`src/rtl/pq_cmd_sequencer.sv`:
```
// Command front-end for the systolic min priority queue: buffers ENQ/DEQ/REPLACE
// commands, issues one strobe per legal command, enforces the settle gap, returns responses.
module pq_cmd_sequencer #(
  parameter int DATA_WIDTH = 16,
  parameter int CMD_DEPTH  = 4,
  parameter int ENQ_GAP    = 2,
  parameter int DEQ_GAP    = 3
) (
  input  logic                  CLK,
  input  logic                  RSTn,
  input  logic                  i_cmd_valid,
  output logic                  o_cmd_ready,
  input  logic [1:0]            i_cmd_op,
  input  logic [DATA_WIDTH-1:0] i_cmd_data,
  output logic                  o_rsp_valid,
  input  logic                  i_rsp_ready,
  output logic [DATA_WIDTH-1:0] o_rsp_data,
  output logic                  o_rsp_err,
  output logic                  o_pq_wrt,
  output logic                  o_pq_read,
  output logic [DATA_WIDTH-1:0] o_pq_data,
  input  logic                  i_pq_full,
  input  logic                  i_pq_empty,
  input  logic [DATA_WIDTH-1:0] i_pq_data
);

  localparam int PW = $clog2(CMD_DEPTH);
  localparam logic [PW:0] PTR_ONE = 1;
  localparam logic [7:0]  CNT_ONE = 8'd1;
  localparam logic [7:0]  ENQ_G   = 8'(ENQ_GAP);
  localparam logic [7:0]  DEQ_G   = 8'(DEQ_GAP);

  typedef enum logic [1:0] {OP_ENQ = 2'b00, OP_DEQ = 2'b01, OP_REP = 2'b10, OP_ILL = 2'b11} op_e;
  typedef enum logic [1:0] {IDLE, ISSUE, SETTLE, RESP} state_e;

  state_e                  state;
  op_e                     op_q;
  logic [7:0]              cnt;
  logic [DATA_WIDTH+1:0]   fifo_mem [CMD_DEPTH];
  logic [PW:0]             wr_ptr;
  logic [PW:0]             rd_ptr;
  logic                    fifo_empty;
  logic                    fifo_full;
  logic                    push;
  logic                    pop;
  op_e                     head_op;
  logic [DATA_WIDTH-1:0]   head_data;
  logic                    head_illegal;
  logic [7:0]              issue_gap;

  // Extra pointer MSB distinguishes full from empty when the index bits match.
  assign fifo_empty  = (wr_ptr == rd_ptr);
  assign fifo_full   = (wr_ptr[PW] != rd_ptr[PW]) && (wr_ptr[PW-1:0] == rd_ptr[PW-1:0]);
  assign o_cmd_ready = !fifo_full;
  assign push        = i_cmd_valid && o_cmd_ready;
  assign pop         = (state == IDLE) && !fifo_empty;
  assign head_op     = op_e'(fifo_mem[rd_ptr[PW-1:0]][DATA_WIDTH+1:DATA_WIDTH]);
  assign head_data   = fifo_mem[rd_ptr[PW-1:0]][DATA_WIDTH-1:0];
  assign issue_gap   = (op_q == OP_ENQ) ? ENQ_G : DEQ_G;

  always_comb begin
    head_illegal = 1'b0;
    case (head_op)
      OP_ENQ:  head_illegal = i_pq_full;
      OP_DEQ:  head_illegal = i_pq_empty;
      OP_REP:  head_illegal = i_pq_empty;
      default: head_illegal = 1'b1;
    endcase
  end

  always_ff @(posedge CLK) begin
    if (push) fifo_mem[wr_ptr[PW-1:0]] <= {i_cmd_op, i_cmd_data};
  end

  always_ff @(posedge CLK or negedge RSTn) begin
    if (!RSTn) begin
      state       <= IDLE;
      op_q        <= OP_ENQ;
      cnt         <= '0;
      wr_ptr      <= '0;
      rd_ptr      <= '0;
      o_rsp_valid <= 1'b0;
      o_rsp_data  <= '0;
      o_rsp_err   <= 1'b0;
      o_pq_wrt    <= 1'b0;
      o_pq_read   <= 1'b0;
      o_pq_data   <= '0;
    end else begin
      if (push) wr_ptr <= wr_ptr + PTR_ONE;
      if (pop)  rd_ptr <= rd_ptr + PTR_ONE;
      case (state)
        IDLE: begin
          if (!fifo_empty) begin
            op_q <= head_op;
            if (head_illegal) begin
              state       <= RESP;
              o_rsp_valid <= 1'b1;
              o_rsp_err   <= 1'b1;
              o_rsp_data  <= (head_op == OP_DEQ) ? '1 : '0;
            end else begin
              state     <= ISSUE;
              o_pq_wrt  <= (head_op != OP_DEQ);
              o_pq_read <= (head_op != OP_ENQ);
              o_pq_data <= head_data;
            end
          end
        end
        ISSUE: begin
          o_pq_wrt   <= 1'b0;
          o_pq_read  <= 1'b0;
          o_rsp_err  <= 1'b0;
          o_rsp_data <= (op_q == OP_ENQ) ? '0 : i_pq_data;
          if (issue_gap == '0) begin
            state       <= RESP;
            o_rsp_valid <= 1'b1;
          end else begin
            cnt   <= issue_gap;
            state <= SETTLE;
          end
        end
        SETTLE: begin
          if (cnt <= CNT_ONE) begin
            cnt         <= '0;
            state       <= RESP;
            o_rsp_valid <= 1'b1;
          end else begin
            cnt <= cnt - CNT_ONE;
          end
        end
        RESP: begin
          if (i_rsp_ready) begin
            o_rsp_valid <= 1'b0;
            state       <= IDLE;
          end
        end
        default: state <= IDLE;
      endcase
    end
  end

endmodule

```
`config.mk`:
```
export PLATFORM = ihp-sg13g2
export DESIGN_NAME = pq_cmd_sequencer
export DESIGN_NICKNAME = d
export VERILOG_FILES = /design/src/rtl/pq_cmd_sequencer.sv
export SDC_FILE = /design/constraint.sdc
export NUM_CORES = 1
export LEC_CHECK = 0
export ABC_AREA = 0
export BUFFER_PORTS_ARGS = -buffer_cell sg13g2_buf_2
export CAP_MARGIN = 20
export CORE_AREA = 17 17 213 119
export DETAILED_ROUTE_END_ITERATION = 7
export DIE_AREA = 0 0 230 136
export GPL_TIMING_DRIVEN = 0
export PLACE_DENSITY = 0.8
export SYNTH_ARGS = -nofsm -noshare
export SYNTH_HDL_FRONTEND = slang
export SYNTH_SLANG_ARGS = --single-unit
```
`constraint.sdc`:
```
create_clock -name CLK -period 2.4 [get_ports CLK]
set_input_delay 0 -clock CLK [delete_from_list [all_inputs] [get_ports CLK]]
set_output_delay 0 -clock CLK [all_outputs]
set_load 0.03 [all_outputs]
```
==> results of run 1 <==
## per-stage QoR
step	utilization [%]	setup WS [ps]	total power (W)	std cells	area, sq um
2_1_floorplan	-	1040	0.00708	558	11600
3_3_place_gp	64.1	942	0.00775	634	12300
3_5_place_dp	65.5	332	0.00808	670	12600
4_1_cts	76.7	291	0.0110	760	14700
5_1_grt	76.7	158	0.0115	760	14700
6_report	76.7	279	0.0110	760	14700
## metal layers
metal,track usage (%),wire length (um),vias to the layer above
Metal5,0,91,-
Metal4,0,654,10
Metal3,16.8,10700,128
Metal2,24.4,12000,2149
Metal1,-,-,2342
## what timing repair did
| item | 4_1_cts | 5_1_grt |
|---|---|---|
| hold buffers | 39 | 0 |
| setup buffers | 0 | 0 |
| endpoints found under the hold margin | 92 | 0 |
## cells by family after synthesis
kind of cell           synth area share (%)
AND/OR/NAND/NOR                        10.1
AO/OA/AOI/OAI                          6.38
XOR/XNOR                               1.70
buffers and inverters                  5.10
multiplexers                           21.0
flip-flops                             55.6
other                                0.0653
## flip-flops by register name (all words and copies together), names as in the netlist, 2 cells and up
| name | cells |
|---|---|
| wr_ptr | 3 |
| cnt | 8 |
| o_rsp_data | 16 |
| o_pq_data | 16 |
| op_q | 2 |
| state | 2 |
| fifo_mem | 72 |
| rd_ptr | 3 |
## critical path, cell delays in order, from the launching register on
cell	delay [ps]
sg13g2_dfrbpq_1	210
sg13g2_buf_16	100
sg13g2_xnor2_1	150
sg13g2_nand3b_1	160
sg13g2_buf_2	130
sg13g2_nand3_1	80
sg13g2_or2_1	110
sg13g2_buf_4	110
sg13g2_buf_1	270
sg13g2_buf_8	160
sg13g2_buf_1	280
sg13g2_mux2_1	240
## worst max path at each step
stage | from | to | slack (ps) | cells after the start
finish | rd_ptr[0] | fifo_mem[1][6] | 280 | 11
global route | rd_ptr[0] | fifo_mem[1][6] | 160 | 11
CTS | rd_ptr[0] | fifo_mem[1][3] | 290 | 11
detailed placement | rd_ptr[0] | fifo_mem[1][3] | 330 | 11
global placement | rd_ptr[0] | o_pq_data[14] | 940 | 9
floorplan | rd_ptr[0] | o_pq_data[10] | 1040 | 9
## synth_stat cells, drive strengths merged
cell type,count,area [sq um]
or2,3,27.2
nand2b,22,200
nor2,45,330
nand3b,6,76.2
nand3,11,99.8
a22oi,9,97.6
a21o,1,12.7
dfrbpq,126,6170
xor2,2,29.0
tiehi,1,7.26
a21oi,5,56.2
a221oi,18,261
nor2b,5,45.4
buf,40,533
mux4,18,686
o21ai,31,281
and3,1,12.7
nand4,2,21.8
nand2,6,43.5
xnor2,11,160
or4,2,29.0
nor4,2,32.7
mux2,91,1650
inv,6,32.7
and2,20,181
nor3,3,27.2
## area by class of cell
class                   instances  area [sq um]  area share, %
inverters                       6          32.7          0.222
repair buffers                151          1590           10.8
clock inverters                 2          10.9         0.0739
multi-input cells             314          4360           29.6
flip-flops and latches        126          6170           41.9
tie cells                      72           523           3.55
clock buffers                  49          1500           10.2
plain buffers                  40           533           3.62
## power by group
part / total (W) / internal, W / switching [W]
registers: 0.00466 / 0.00426 / 0.000401
logic: 0.00359 / 0.00187 / 0.00172
clock network: 0.00277 / 0.00197 / 0.000800
total: 0.0110 / 0.00810 / 0.00292
==> results_dict.tcl, run 1 <==
set metrics [dict create \
    outcome "finished, violations left" \
    violations_in_the_final_reports "max-fanout violations" \
    vias_in_the_first_global_route 4861 \
    power.density_mw_per_mm2 748 \
    final.fill_count 732 \
    clock.fmax_mhz 472 \
    total_grt_overflow 0 \
    worstReg2RegStart "rd_ptr[0]" \
    fin_nets 800 \
    timing.critical_path.from_type "flop" \
    area_delta_synth_final_pct 32.6 \
    fin_tns_setup_ps 0 \
    antenna_violating_nets_post_route 0 \
    numCtsBuffers 49 \
    floorplan.core_area_sq_mm 0.0192 \
    slew-limit-headroom_pct 82.8 \
    highest_count_cells_in_the_layout_ignoring_fill_and_taps "sg13g2_dfrbpq_1 (126), sg13g2_mux2_1 (91), sg13g2_buf_2 (83)" \
    crit_path_max_fanout 8 \
    max-clock-path-buffers 3 \
    synth-seq-area-share_pct 55.6 \
    pin_count_of_the_biggest_net_entering_global_routing 17 \
    clock_tree.htree_level_count 5 \
    timing.reg2reg.worst_path_depth 11 \
    rsz0062_at_grt "false" \
    worstHoldPathCells 4 \
    drv_fanout 1 \
    avgRoutedWirePerCell_um 30.9 \
    ys_warn_count 1 \
    min-delay-start "i_pq_data[7]" \
    data_required_time_of_the_worst_path_ps 2640 \
    drt_drc_violations_left 0 \
    final.min_clock_period_ps 2120 \
    static-leakage-power_nw 417 \
    rrSetupSlack_ps 280 \
    vias_per_cell 6.09 \
    final_number_of_setup_violating_endpoints 0 \
    layout_commonest_cell "sg13g2_dfrbpq_1" \
    vdd_drop_max_uv 12200 \
    timing.rr.end "fifo_mem[1][6]" \
    die-area_sq_mm 0.0313 \
    dp.final_hpwl_um 16900 \
    synth.cell_area_sq_mm 0.0111 \
    chipHeight_um 136 \
    clock_sinks 126 \
    finalClockSkew_ps 7.75 \
    max_cap_viol_count 0 \
    floorplan.rows 26 \
    cp-end-kind "flop" \
    maxSlewViolCount 0 \
    drt_wirelength_um 23500 \
    post_cts_resized 0 \
    number_of_antenna_violations_at_the_first_check_in_global_routing 0 \
    endpoints_failing_hold 0 \
    yosys.cell_types.count 33 \
    drt-pass1-iter-count 4 \
    floorplan.die.width_um 230 \
    gp_congestion 0.476 \
    worst_pin_slew_ps 432 \
    final_min_period_over_clock_period_pct 88.4 \
    via_count 4629 \
    postSynthCellCount 487 \
    num_tap_cells 0 \
    crit_type "reg -> reg" \
    source_to_sink_clock_delay_at_the_later_pin_of_the_worst_skew_pair_ps 360 \
    port_buffers 76 \
    initial_core_util_pct 57.9 \
    clockRootBuffer "sg13g2_buf_8" \
    holdPathEnd "o_rsp_data[7]" \
    path_clk_slew_ps 20 \
    drt_first_iter_violations 314 \
    antennaDiodeCount 0 \
    cts_tree "built" \
    drive_above_1_share_pct 20.1 \
    worst-endpoint-arrival_ps 2360 \
    grt_util_all_layers_pct 10.1 \
    ys_seq_elements 126 \
    grt_first_pass_wirelength_um 35600 \
    synthesis.area_per_instance_sq_um 22.8 \
    worst_hold_path_type "in -> reg" \
    i_o_pin_count 77 \
    final.hold.worst_slack_ps 15.4 \
]
No activity file was read; power rests on OpenSTA's default activity.
==> run 2, diff against run 1 <==
--- a/config.mk
+++ b/config.mk
@@ -8,11 +8,13 @@
 export ABC_AREA = 0
 export BUFFER_PORTS_ARGS = -buffer_cell sg13g2_buf_2
 export CAP_MARGIN = 20
-export CORE_AREA = 17 17 213 119
+export CELL_PAD_IN_SITES_DETAIL_PLACEMENT = 0
+export CELL_PAD_IN_SITES_GLOBAL_PLACEMENT = 1
+export CORE_AREA = 17 17 243 134
 export DETAILED_ROUTE_END_ITERATION = 7
-export DIE_AREA = 0 0 230 136
+export DIE_AREA = 0 0 260 151
 export GPL_TIMING_DRIVEN = 0
-export PLACE_DENSITY = 0.8
+export PLACE_DENSITY_LB_ADDON = 0.05
 export SYNTH_ARGS = -nofsm -noshare
 export SYNTH_HDL_FRONTEND = slang
 export SYNTH_SLANG_ARGS = --single-unit
==> constraint.sdc (replaced) <==
create_clock -name CLK -period 1.7 [get_ports CLK]
set_input_delay 0 -clock CLK [delete_from_list [all_inputs] [get_ports CLK]]
set_output_delay 0 -clock CLK [all_outputs]
set_load 0.03 [all_outputs]
==> run 2 against run 1 <==
Against the previous run:
- the flow still finishes with violations (max-fanout violations)
- maximum frequency up 31%
- worst setup slack got worse by 200 ps
- total power grew 40%
- largest power group unchanged
- die area is 26% higher
- first-iteration DRC count down 61%
- sequential share of layout area fell by 0.29 points
- critical path type unchanged
- critical path depth shrank 1
- routed wire length is 4.7% lower
- clock skew barely moved
- sequential cell count is the same
- via count shrank 4.2%
==> results_dict.tcl, run 2 (same netlist as run 1, synthesis figures left out) <==
set metrics [dict create \
    numCtsBuffers 49 \
    source_to_sink_clock_delay_at_the_later_pin_of_the_worst_skew_pair_ps 370 \
    critical_path.endpoint "fifo_mem[3][14]" \
    final.min_clock_period_ps 1620 \
    max_cap_viol_count 0 \
    chipHeight_um 151 \
    floorplan.rows 30 \
    place_ws_ps -378 \
    power.total_w 0.0154 \
    antenna_violating_nets_post_route 0 \
    antennaDiodeCount 0 \
    gp_congestion 0.493 \
    initial_core_util_pct 43.4 \
    max-clock-path-buffers 3 \
    cp-end-kind "flop" \
    highest_count_cells_in_the_layout_ignoring_fill_and_taps "sg13g2_dfrbpq_1 (126), sg13g2_mux2_1 (91), sg13g2_buf_2 (88)" \
    clockRootBuffer "sg13g2_buf_8" \
    static-leakage-power_nw 794 \
    total_grt_overflow 0 \
    final_number_of_setup_violating_endpoints 0 \
    clock.fmax_mhz 619 \
    data_required_time_of_the_worst_path_ps 1940 \
    timing.critical_path.from_type "flop" \
    rrSetupSlack_ps 80 \
    crit_path_max_fanout 8 \
    num_tap_cells 0 \
    final.fill_count 1321 \
    timing.rr.end "fifo_mem[3][14]" \
    drt_wirelength_um 22400 \
    crit_family "buffers and inverters" \
    floorplan.core_area_sq_mm 0.0256 \
    clock_tree.htree_level_count 5 \
    outcome "finished, violations left" \
    power.density_mw_per_mm2 1040 \
    drive_above_1_share_pct 22.0 \
    cts_tree "built" \
    endpoints_failing_hold 0 \
    via_count 4435 \
    slew-limit-headroom_pct 87.7 \
    worst_setup_path_startpoint "rd_ptr[0]" \
    pin_count_of_the_biggest_net_entering_global_routing 17 \
    floorplan.die.width_um 260 \
    area_delta_synth_final_pct 33.5 \
    final.hold.worst_slack_ps 68.0 \
    drt-pass1-iter-count 4 \
    final_min_period_over_clock_period_pct 95.1 \
    fin_nets 803 \
    violations_in_the_final_reports "max-fanout violations" \
    grt_util_all_layers_pct 7.78 \
    flip_flop_count_of_the_largest_register_after_layout 72 \
    crit_type "reg -> reg" \
    post-route-worst-setup-slack_ps 83.6 \
    layout_commonest_cell "sg13g2_dfrbpq_1" \
    vias_per_cell 5.81 \
    cpPeakStageDelay_ps 210 \
    die-area_sq_mm 0.0393 \
    finalClockSkew_ps 8.18 \
    grt_first_pass_wirelength_um 34900 \
    worst-path-buf-inv 6 \
    path_clk_slew_ps 20 \
    crit_path_frequent_cell "sg13g2_buf_4" \
    i_o_pin_count 77 \
    port_buffers 76 \
    crit_cells 10 \
    worstReg2RegStart "rd_ptr[0]" \
    crit_chain "buf_16 > xnor2_1 > nand3b_1 > buf_2 > nand4_1 > buf_4 > buf_4 > buf_4 > buf_2 > mux2_1" \
    drt_first_iter_violations 124 \
    worst_pin_slew_ps 308 \
    vias_in_the_first_global_route 5087 \
    avgRoutedWirePerCell_um 29.3 \
    vdd_drop_max_uv 18400 \
    maxSlewViolCount 0 \
    drv_fanout 1 \
    dp.final_hpwl_um 16900 \
    number_of_antenna_violations_at_the_first_check_in_global_routing 0 \
    worst-endpoint-arrival_ps 1860 \
    drt_drc_violations_left 0 \
    worst_hold_path_type "in -> reg" \
    rsz0062_at_grt "false" \
    timing.reg2reg.worst_path_depth 10 \
    slowest_stage "sg13g2_dfrbpq_1" \
    clock_sinks 126 \
]
==> run 2: cell count changes in the layout (fill, tap and decap cells not counted), sizes merged <==
cell | before | now
buf | 201 | 206
dlygate4sd3 | 39 | 37
==> run 2: how the worst min path moves through the flow <==
stage / slack, ps / depth (start not counted) / startpoint / to
final: 70 / 6 / i_pq_empty / o_pq_read
after CTS: 60 / 6 / i_pq_empty / o_pq_read
after global routing: 90 / 6 / i_pq_empty / o_pq_read
after floorplan: 100 / 0 / RSTn / cnt[0]
after global placement: 200 / 3 / i_rsp_ready / state[0]
after detailed placement: 210 / 3 / i_rsp_ready / state[0]
==> run 2: report_power, final <==
group | switching [W] | internal [W] | total, W
combinational | 0.00231 | 0.00266 | 0.00497
sequential | 0.000528 | 0.00601 | 0.00654
clock | 0.00111 | 0.00279 | 0.00389
==> run 2: per-layer routing <==
metal	up-vias	wire [um]	track usage (%)
Metal1	2350	-	-
Metal5	-	0	0
Metal2	2066	10300	16.1
Metal3	19	12000	15.1
Metal4	0	58	0
==> run 2: timing repair <==
action	4_1_cts	5_1_grt
pin swaps	1	2
hold buffers	37	0
gates resized for setup	17	10
setup buffers	1	4
hold endpoints to repair	93	0
endpoints found under the setup margin	52	47
==> run 2: cell type report <==
type / count / area (sq um) / area share, %
Timing Repair Buffer: 154 / 1690 / 11.4
Tie cell: 72 / 523 / 3.52
Clock buffer: 49 / 1500 / 10.1
Multi-Input combinational cell: 314 / 4360 / 29.4
Clock inverter: 2 / 10.9 / 0.0734
Sequential cell: 126 / 6170 / 41.6
Buffer: 40 / 533 / 3.60
Inverter: 6 / 32.7 / 0.220
==> run 2: worst min-delay path, cell delays in order <==
cell	delay, ps
sg13g2_buf_2	50
sg13g2_a221oi_1	30
sg13g2_o21ai_1	40
sg13g2_buf_2	120
sg13g2_nand3b_1	90
sg13g2_nand3_1	60
==> run 2: through the flow <==
step	instance area [sq um]	setup TNS [ps]	util, %	cells
after floorplan	11600	0	-	558
after global placement	12300	0	48.1	634
after detailed placement	12600	-10840	49.1	670
after CTS	14700	0	57.6	759
after global routing	14800	0	58.0	763
final	14800	0	58.0	763
